`config.mk`:
```
export PLATFORM = asap7
export DESIGN_NAME = conv_sequencer
export DESIGN_NICKNAME = d
export VERILOG_FILES = /design/src/rtl/conv_sequencer.sv
export SDC_FILE = /design/constraint.sdc
export NUM_CORES = 1
export LEC_CHECK = 0
export BUFFER_PORTS_ARGS = -buffer_cell BUFx2_ASAP7_75t_R
export CAP_MARGIN = 20
export CELL_PAD_IN_SITES_DETAIL_PLACEMENT = 0
export CELL_PAD_IN_SITES_GLOBAL_PLACEMENT = 1
export CORE_MARGIN = 1.5
export CORE_UTILIZATION = 29
export CORNER = BC
export CTS_CLUSTER_SIZE = 8
export DETAILED_ROUTE_END_ITERATION = 10
export GPL_TIMING_DRIVEN = 0
export PLACE_DENSITY_LB_ADDON = 0.1
export SLEW_MARGIN = 20
export SYNTH_ARGS = -nofsm -noshare
export SYNTH_HDL_FRONTEND = slang
export SYNTH_SLANG_ARGS = --single-unit
```
`constraint.sdc`:
```
# times in ps, capacitances in fF
create_clock -name Phi1 -period 280 [get_ports Phi1]
set_input_delay 56 -clock Phi1 [delete_from_list [all_inputs] [get_ports Phi1]]
set_output_delay 56 -clock Phi1 [all_outputs]
set_load 0.5 [all_outputs]
```
`src/rtl/conv_sequencer.sv`:
```
// Frame sequencer for the 2-D convolver: kernel load, pixel streaming
// into a 3-row circular buffer, bit-serial MAC per 3x3 window, result handshake.
//
// Ports:
//   Phi1, Reset_b_s1                 clock, synchronous active-low reset
//   Start_s1                         begin a frame (honoured in IDLE/DONE)
//   Pixel_Valid_s1 / Input_Ready_s1  kernel word / pixel handshake
//   Kernel_en_s1, Word_Sel_s1        kernel word latch strobe and one-hot word line
//   Write_Mem_s1, Row_Ptr_s1,
//   Col_s1, Row_s1                   row-buffer write strobe and position
//   Reset_Shift_s1, Shift_Right_s1,
//   No_Shift_s1, Bit_Sel_s1          datapath control (exactly one shift control high)
//   Output_Ready_s1 / Output_Ack_s1  result handshake
//   Busy_s1, Done_s1                 frame status
module conv_sequencer #(
    parameter int IMG_W      = 16,
    parameter int IMG_H      = 16,
    parameter int MAC_CYCLES = 8
) (
    input  logic       Phi1,
    input  logic       Reset_b_s1,
    input  logic       Start_s1,
    input  logic       Pixel_Valid_s1,
    output logic       Input_Ready_s1,
    output logic       Kernel_en_s1,
    output logic [8:0] Word_Sel_s1,
    output logic       Write_Mem_s1,
    output logic [1:0] Row_Ptr_s1,
    output logic [7:0] Col_s1,
    output logic [7:0] Row_s1,
    output logic       Reset_Shift_s1,
    output logic       Shift_Right_s1,
    output logic       No_Shift_s1,
    output logic [2:0] Bit_Sel_s1,
    output logic       Output_Ready_s1,
    input  logic       Output_Ack_s1,
    output logic       Busy_s1,
    output logic       Done_s1
);

    localparam int CW = $clog2(MAC_CYCLES + 1);

    localparam logic [2:0] S_IDLE    = 3'd0;
    localparam logic [2:0] S_LOAD_K  = 3'd1;
    localparam logic [2:0] S_STREAM  = 3'd2;
    localparam logic [2:0] S_COMPUTE = 3'd3;
    localparam logic [2:0] S_OUT     = 3'd4;
    localparam logic [2:0] S_DONE    = 3'd5;

    localparam logic [7:0]    COL_LAST = 8'(IMG_W - 1);
    localparam logic [7:0]    ROW_LAST = 8'(IMG_H - 1);
    localparam logic [CW-1:0] CNT_LAST = CW'(MAC_CYCLES);

    logic [2:0]    state_q, state_d;
    logic [3:0]    k_q, k_d;
    logic [7:0]    row_q, row_d;
    logic [7:0]    col_q, col_d;
    logic [1:0]    rptr_q, rptr_d;
    logic [CW-1:0] cnt_q, cnt_d;

    logic       accept;
    logic       window;
    logic       last_pix;
    logic [7:0] col_nx;
    logic [7:0] row_nx;
    logic [1:0] rptr_nx;

    assign Input_Ready_s1 = (state_q == S_LOAD_K) || (state_q == S_STREAM);
    assign accept         = Pixel_Valid_s1 & Input_Ready_s1;
    // A pixel at row>=2, col>=2 is the bottom-right of a complete 3x3 window.
    assign window         = (row_q >= 8'd2) && (col_q >= 8'd2);
    assign last_pix       = (row_q == ROW_LAST) && (col_q == COL_LAST);

    // Raster advance; the row slot follows the image row modulo 3.
    always_comb begin
        col_nx  = col_q + 8'd1;
        row_nx  = row_q;
        rptr_nx = rptr_q;
        if (col_q == COL_LAST) begin
            col_nx  = 8'd0;
            row_nx  = row_q + 8'd1;
            rptr_nx = (rptr_q == 2'd2) ? 2'd0 : rptr_q + 2'd1;
        end
    end

    always_comb begin
        state_d = state_q;
        k_d     = k_q;
        row_d   = row_q;
        col_d   = col_q;
        rptr_d  = rptr_q;
        cnt_d   = cnt_q;
        case (state_q)
            S_IDLE, S_DONE: begin
                if (Start_s1) begin
                    state_d = S_LOAD_K;
                    k_d     = 4'd0;
                    row_d   = 8'd0;
                    col_d   = 8'd0;
                    rptr_d  = 2'd0;
                end
            end
            S_LOAD_K: begin
                if (accept) begin
                    if (k_q == 4'd8) begin
                        state_d = S_STREAM;
                        k_d     = 4'd0;
                        row_d   = 8'd0;
                        col_d   = 8'd0;
                        rptr_d  = 2'd0;
                    end else begin
                        k_d = k_q + 4'd1;
                    end
                end
            end
            S_STREAM: begin
                if (accept) begin
                    if (window) begin
                        state_d = S_COMPUTE;
                        cnt_d   = '0;
                    end else begin
                        col_d  = col_nx;
                        row_d  = row_nx;
                        rptr_d = rptr_nx;
                    end
                end
            end
            S_COMPUTE: begin
                if (cnt_q == CNT_LAST) begin
                    state_d = S_OUT;
                    cnt_d   = '0;
                end else begin
                    cnt_d = cnt_q + CW'(1);
                end
            end
            S_OUT: begin
                if (Output_Ack_s1) begin
                    if (last_pix) begin
                        state_d = S_DONE;
                    end else begin
                        state_d = S_STREAM;
                        col_d   = col_nx;
                        row_d   = row_nx;
                        rptr_d  = rptr_nx;
                    end
                end
            end
            default: state_d = S_IDLE;
        endcase
    end

    always_ff @(posedge Phi1) begin
        if (!Reset_b_s1) begin
            state_q <= S_IDLE;
            k_q     <= 4'd0;
            row_q   <= 8'd0;
            col_q   <= 8'd0;
            rptr_q  <= 2'd0;
            cnt_q   <= '0;
        end else begin
            state_q <= state_d;
            k_q     <= k_d;
            row_q   <= row_d;
            col_q   <= col_d;
            rptr_q  <= rptr_d;
            cnt_q   <= cnt_d;
        end
    end

    assign Kernel_en_s1    = accept && (state_q == S_LOAD_K);
    assign Word_Sel_s1     = (state_q == S_LOAD_K) ? (9'd1 << k_q) : 9'd0;
    assign Write_Mem_s1    = accept && (state_q == S_STREAM);
    assign Row_Ptr_s1      = rptr_q;
    assign Col_s1          = col_q;
    assign Row_s1          = row_q;
    // Counter 0 clears the accumulator; 1..MAC_CYCLES feed bits LSB first.
    assign Reset_Shift_s1  = (state_q == S_COMPUTE) && (cnt_q == '0);
    assign Shift_Right_s1  = (state_q == S_COMPUTE) && (cnt_q != '0);
    assign No_Shift_s1     = !(Reset_Shift_s1 || Shift_Right_s1);
    assign Bit_Sel_s1      = Shift_Right_s1 ? 3'(cnt_q - CW'(1)) : 3'd0;
    assign Output_Ready_s1 = (state_q == S_OUT);
    assign Busy_s1         = (state_q != S_IDLE) && (state_q != S_DONE);
    assign Done_s1         = (state_q == S_DONE);

endmodule

```
==> flow_summary.toml, run 1 <==
[outcome]
status = "complete, no violations"

[clocking]
tritoncts.num_buffers = 5
clock_latency_ps = 37
post_cts.repair.setup_buffers = 0
htree_num_levels = 2
postCtsHoldBufs = 0
cts_root_buf = "BUFx2_ASAP7_75t_R"
tritoncts_num_sinks = 29
cts_buffer_depth = 2
clk_pin_slew_ps = 20
cts_tree = "done"

[setup_path]
critPathLaunchType = "register"
worst_path_most_repeated_cell = "BUFx3_ASAP7_75t_R"
startpoint = "state_q[0]"
rr_endpoint = "Row_s1[3]"
regToRegStartpoint = "Row_s1[0]"
timing_worst_setup_path_type = "reg -> out"
endpoint_kind = "output pin"
crit_path_top_delay_cell = "DFFHQNx1_ASAP7_75t_R"
cell_chain_of_the_critical_path = "BUFx3, INVx1, AND3x1, BUFx3, AND5x1, BUFx2"
worst-r2r-setup-slack_ps = 43
crit_path_max_fanout = 10
critical_path.max_stage_delay_ps = 36
worstPathRequired_ps = 224
cp_data_arrival_time_ps = 212
timing.reg2reg.worst_path_depth = 7

[routing]
first_iter_violations = 79
route.detailed.drc = 0
routed-via-count = 2659
finalWirelength_um = 772
detail_route.vias_per_cell = 6.732
dr.pass1.iters = 3
detail-route-antenna-nets = 0
wl_per_cell_um = 1.954

[logic_synthesis]
synthCells = 271
post_synth_main_area_contributors = "DFFHQNx1_ASAP7_75t_R 28%, AND3x1_ASAP7_75t_R 7.8%, OA21x2_ASAP7_75t_R 6.7%"
synth_comb_area_leader = "simple AND/OR/NAND/NOR gates"
synthesis.nets = 276
syn_area_per_cell_um2 = 0.1123
yosys_register_bits = 29
ys_dominant_reg_cell = "DFFHQNx1_ASAP7_75t_R"
yosys.cell_count.top_type = "INVx1_ASAP7_75t_R"
yosys.area_share.xor_xnor_pct = 2.108
synthDistinctLibCells = 30
yosys.area.top_type_share_pct = 27.79
synth-warning-count = 1
synth-seq-area-share_pct = 27.79
yosys.area_share.adder_pct = 0
synth_compound_area_share_pct = 21.66
synthesis.area_um2 = 30.43
synthSimpleGateAreaFrac_pct = 37.33
post-synth-top-area-cell = "DFFHQNx1_ASAP7_75t_R"
most_numerous_cell_types_in_the_synthesized_netlist = "37 x INVx1_ASAP7_75t_R, 29 x DFFHQNx1_ASAP7_75t_R, 27 x AND3x1_ASAP7_75t_R"
async_reset_ff_share_pct = 0

[sta]
hold_violations = 0
timing.final.setup_violations = 0
worst_clock_skew_ps = 3.252
worstMarginPinSlew_ps = 38.44
min_period_ps = 267.5
slew_viol_final = 0
grt_setup_unrepaired = "false"
setup_tns_ps = 0
period_share_pct = 95.54
fmaxAchievable_ghz = 3.738
max-slew-margin-rel_pct = 87.99
final_hold_slack_ps = 46.94

[layout]
layout.core_utilization_pct = 35.59
diodes = 0
drive_above_1_share_pct = 37.07
stdcell_count = 395
area_delta_synth_final_pct = 19.26
final.fill_count = 552
nNetsFinal = 326

[worst_hold_path]
timing.hold.worst.class = "in -> reg"
timing.hold.worst_path_depth = 3
min-delay-start = "Reset_b_s1"
worst_hold_path_ep = "cnt_q[2]"

[placed_design]
place_hpwl_um = 592.5
finalWeightedCongestion = 0.4903
instance_count_after_placement_with_tap_cells_included = 388
port_buffers = 43

[floorplan]
start_util_pct = 29.84
design.portCount = 44
core-area_um2 = 102.0
die_h_um = 13.24
std_cell_rows = 37
die_w_um = 13.24
fp.dieArea_um2 = 175.4

[global_route]
global_route.overflow_total = 0
grt_pass1_vias = 2505
grt_max_degree = 11
grt_use_total_pct = 5.324
grt_pass1_wl_um = 1235

[power]
power_density_nw_per_um2 = 18840
ir_drop_worst_case_vdd_uv = 4146
p_leak_nw = 24.12

[job]
cap_violations = 0
[logic make-up (layout without fill, tap and decap cells)]
group	after synthesis	count (layout)
DFF	29	29
AOI/OAI and AO/OA	61	61
and+or+nand+nor	119	119
buffers and inverters	58	108
xor gates and xnor gates	4	4
[report_power, final]
part	switching (mW)	total (mW)	internal, mW
sequential	0.00944	0.188	0.178
combinational	0.212	0.404	0.192
clock	0.0547	0.0919	0.0371
total	0.276	0.684	0.407
[worst max-delay path, delay by kind of cell, from the launching register on]
family                 cells  cell delay (ps)
buffers and inverters      4               72
DFF                        1               36
and+or+nand+nor            2               64
[through the flow]
step                setup WS, ps  total power, mW  instance area [um^2]
finish                     12.49           0.6835                 36.29
global route               2.324           0.7137                 36.29
global placement           36.28           0.6024                 35.72
detailed placement         37.29           0.5994                 35.72
CTS                        8.670           0.6883                 36.28
floorplan                  58.25           0.5343                 30.43
[state kept, by name, summed over array words and instances, names as in the netlist]
register	flops
Col_s1	8
Row_Ptr_s1	2
Row_s1	8
cnt_q	4
k_q	4
state_q	3
[layer usage]
metal	up-vias	share of wire, %	wire length (um)	track usage (%)
M7	-	0	0	0
M5	0	3.1	24	1.374
M6	0	0	0	0
M1	1070	-	-	-
M3	124	48	374	10.89
M4	31	6.1	47	1.694
M2	1434	42	325	11.81
[cell type report]
| type | count | area, um^2 | share of cell area (%) |
|---|---|---|---|
| Sequential cell | 29 | 8.456 | 23.30 |
| Timing Repair Buffer | 43 | 3.135 | 8.638 |
| Inverter | 39 | 1.735 | 4.781 |
| Tap cell | 74 | 2.158 | 5.946 |
| Buffer | 19 | 1.662 | 4.580 |
| Multi-Input combinational cell | 184 | 18.59 | 51.23 |
| Clock buffer | 7 | 0.5540 | 1.527 |
[how the worst max path moves through the flow]
stage	end	slack [ps]
global route	Word_Sel_s1[4]	2
CTS	Word_Sel_s1[5]	9
floorplan	Row_s1[3]	58
global placement	Row_s1[3]	36
detailed placement	Row_s1[3]	37
finish	Word_Sel_s1[1]	12
[cells in the final DEF, fill, tap and decap left out, types with 7 or more instances in the layout]
| cell type | count |
|---|---|
| NAND2x1_ASAP7_75t_R | 11 |
| DFFHQNx1_ASAP7_75t_R | 29 |
| NOR2x1_ASAP7_75t_R | 7 |
| AND2x2_ASAP7_75t_R | 17 |
| AO21x1_ASAP7_75t_R | 15 |
| INVx1_ASAP7_75t_R | 37 |
| AO32x1_ASAP7_75t_R | 12 |
| AND5x1_ASAP7_75t_R | 11 |
| OR3x1_ASAP7_75t_R | 21 |
| AND4x1_ASAP7_75t_R | 13 |
| OA21x2_ASAP7_75t_R | 20 |
| AND3x1_ASAP7_75t_R | 27 |
| BUFx2_ASAP7_75t_R | 61 |
[repair_timing]
| action | 4_1_cts | 5_1_grt |
|---|---|---|
| resized for setup | 0 | 1 |
| hold endpoints to repair | 0 | 0 |
| setup endpoints to repair | 0 | 7 |
Note: power is estimated with default switching activity, not from simulation.
==> run 2: changes to the inputs <==
--- a/config.mk
+++ b/config.mk
@@ -5,6 +5,7 @@
 export SDC_FILE = /design/constraint.sdc
 export NUM_CORES = 1
 export LEC_CHECK = 0
+export ABC_AREA = 1
 export BUFFER_PORTS_ARGS = -buffer_cell BUFx2_ASAP7_75t_R
 export CAP_MARGIN = 20
 export CELL_PAD_IN_SITES_DETAIL_PLACEMENT = 0
@@ -15,7 +16,7 @@
 export CTS_CLUSTER_SIZE = 8
 export DETAILED_ROUTE_END_ITERATION = 10
 export GPL_TIMING_DRIVEN = 0
-export PLACE_DENSITY_LB_ADDON = 0.1
+export PLACE_DENSITY = 0.62
 export SLEW_MARGIN = 20
 export SYNTH_ARGS = -nofsm -noshare
 export SYNTH_HDL_FRONTEND = slang
==> run 2 against run 1 <==
  * Routed wire length down 3.4%
  * Final cell count is 14% higher
  * Area after synthesis grew 21%
  * Maximum frequency rose by 0.60%
  * Sequential share of layout area is 4.0 points lower
  * Utilization fell by 0.36 points
  * Combinational power increased by 68%
  * Sequential power is 15% higher
  * Clock power grew 120%
  * Critical path type unchanged
  * Critical endpoint is now Bit_Sel_s1[2]
  * Largest cell class unchanged
==> flow_summary.toml, run 2 <==
[clocking]
postCtsHoldBufs = 0
htree_num_levels = 2
cts_tree = "done"
cts_buffer_depth = 2
clk_pin_slew_ps = 16
tritoncts.num_buffers = 5
clock_latency_ps = 41
tritoncts_num_sinks = 29
post_cts.repair.setup_buffers = 0
number_of_gates_given_a_new_drive_strength_after_cts = 0
cts_root_buf = "BUFx4_ASAP7_75t_R"

[outcome]
status = "complete, no violations"

[logic_synthesis]
synthesis.area_um2 = 36.93
most_numerous_cell_types_in_the_synthesized_netlist = "42 x NOR2x1_ASAP7_75t_R, 39 x NAND2x1_ASAP7_75t_R, 35 x INVx1_ASAP7_75t_R"
synthDistinctLibCells = 28
yosys.area_share.xor_xnor_pct = 4.343
yosys_register_bits = 29
synthesis.nets = 322
synthCells = 317
synth-warning-count = 1
syn_area_per_cell_um2 = 0.1165
ys_dominant_reg_cell = "DFFHQNx1_ASAP7_75t_R"
yosys.area.top_type_share_pct = 22.90
post_synth_main_area_contributors = "DFFHQNx1_ASAP7_75t_R 23%, NOR2x1_ASAP7_75t_R 9.9%, AOI21x1_ASAP7_75t_R 9.8%"
yosys.cell_count.top_type = "NOR2x1_ASAP7_75t_R"
synth_comb_area_leader = "simple AND/OR/NAND/NOR gates"
post-synth-top-area-cell = "DFFHQNx1_ASAP7_75t_R"
synth_compound_area_share_pct = 24.56
synthSimpleGateAreaFrac_pct = 37.35
yosys.area_share.adder_pct = 0
async_reset_ff_share_pct = 0
synth-seq-area-share_pct = 22.90

[layout]
drive_above_1_share_pct = 31.88
leading_cell_types_in_the_layout_fill_and_taps_excluded = "45 x BUFx2_ASAP7_75t_R, 42 x NOR2x1_ASAP7_75t_R, 39 x NAND2x1_ASAP7_75t_R"
layout.core_utilization_pct = 35.24
diodes = 0
final_common_cell = "BUFx2_ASAP7_75t_R"
final.fill_count = 662
area_delta_synth_final_pct = 18.63
nNetsFinal = 371

[worst_hold_path]
timing.hold.worst_path_depth = 3
min-delay-start = "Reset_b_s1"
timing.hold.worst.class = "in -> reg"
worst_hold_path_ep = "k_q[1]"

[setup_path]
worst-r2r-setup-slack_ps = 39
endpoint_kind = "output pin"
timing_worst_setup_path_type = "reg -> out"
critPathLaunchType = "register"
cp_data_arrival_time_ps = 210
rr_endpoint = "Row_Ptr_s1[1]"
worstPathRequired_ps = 224
timing.reg2reg.worst_path_depth = 10
crit_path_max_fanout = 6
regToRegStartpoint = "state_q[2]"

[routing]
routed-via-count = 2617
finalWirelength_um = 746
detail_route.vias_per_cell = 5.829
first_iter_violations = 27
dr.pass1.iters = 2
wl_per_cell_um = 1.661
detail-route-antenna-nets = 0
route.detailed.drc = 0

[sta]
fmaxAchievable_ghz = 3.761
final_ws_setup_ps = 14.10
slew_viol_final = 0
setup_tns_ps = 0
hold_violations = 0
worstMarginPinSlew_ps = 56.50
period_share_pct = 94.96
worst_clock_skew_ps = 2.059
timing.final.setup_violations = 0
max-slew-margin-rel_pct = 82.35
min_period_ps = 265.9
grt_setup_unrepaired = "false"

[placed_design]
place_hpwl_um = 590.8
port_buffers = 42
dp_worst_setup_slack_ps = 37.57
finalWeightedCongestion = 0.4967

[global_route]
grt_max_degree = 11
grt_use_total_pct = 4.497
grt_pass1_vias = 2520
grt_pass1_wl_um = 1220
global_route.overflow_total = 0

[floorplan]
die_w_um = 14.28
fp.dieArea_um2 = 204.0
start_util_pct = 29.70
design.portCount = 44
std_cell_rows = 41
core-area_um2 = 124.3
die_h_um = 14.28

[power]
p_leak_nw = 28.49
ir_drop_worst_case_vdd_uv = 8589
finalPower_mw = 1.096
power_density_nw_per_um2 = 25000

[job]
cap_violations = 0
[run 2: changes by cell type after synthesis, sizes merged, moves of 13 or more]
| cell | delta |
|---|---|
| OR3 | -21 |
| OAI21 | +24 |
| AOI21 | +28 |
| AND4 | -13 |
| NAND2 | +32 |
| NOR2 | +39 |
[run 2: cell type report]
type	count	area, um^2	area share [%]
well taps	82	2.391	5.458
flip-flops and latches	29	8.471	19.33
repair buffers	42	3.062	6.988
multi-input cells	227	24.47	55.84
plain buffers	12	1.531	3.494
inverters	49	2.479	5.657
clock buffers	8	1.414	3.228
[run 2: stage by stage]
step | instance area [um^2] | hold WS, ps | instances
final | 43.81 | 34.04 | 449
after floorplan | 36.93 | 47.59 | 317
after CTS | 43.80 | 33.34 | 449
after global routing | 43.81 | 32.51 | 449
after detailed placement | 42.38 | 49.59 | 441
after global placement | 42.38 | 49.08 | 441
[run 2: cell families (layout without fill, tap and decap cells)]
family	after synthesis	count (layout)
AND/OR/NAND/NOR	135	135
AO/OA/AOI/OAI	82	82
buffers and inverters	61	111
flip-flops	29	29
XOR/XNOR	10	10
[run 2: worst max-delay path: stages, from the launching register on]
cell                  delay, ps
DFFHQNx2_ASAP7_75t_R         55
INVx3_ASAP7_75t_R            12
NOR2x2_ASAP7_75t_R           17
NAND2x1_ASAP7_75t_R          16
AO21x1_ASAP7_75t_R           26
INVx1_ASAP7_75t_R            12
OA21x2_ASAP7_75t_R           16
BUFx2_ASAP7_75t_R            12
[run 2: layer usage]
metal	global-route usage, %	vias to the layer above	wire [um]
M7	0	-	0
M6	0	0	0
M5	1.101	0	19
M4	1.274	23	35
M3	8.517	81	343
M2	10.94	1408	348
M1	-	1105	-
[run 2: worst max path at each step]
| stage | startpoint | endpoint | slack [ps] | depth (start not counted) |
|---|---|---|---|---|
| floorplan | state_q[2] | Row_s1[1] | 59 | 11 |
| global placement | state_q[2] | Row_s1[7] | 38 | 10 |
| detailed placement | state_q[2] | Row_Ptr_s1[1] | 38 | 10 |
| CTS | state_q[2] | Bit_Sel_s1[2] | 7 | 7 |
| global route | state_q[2] | Bit_Sel_s1[2] | 5 | 7 |
| finish | state_q[2] | Bit_Sel_s1[2] | 14 | 7 |
[run 2: report_power, final]
| group | internal, mW | switching (mW) |
|---|---|---|
| combinational | 0.230 | 0.446 |
| clock | 0.138 | 0.0641 |
| sequential | 0.194 | 0.0224 |
| total | 0.562 | 0.533 |
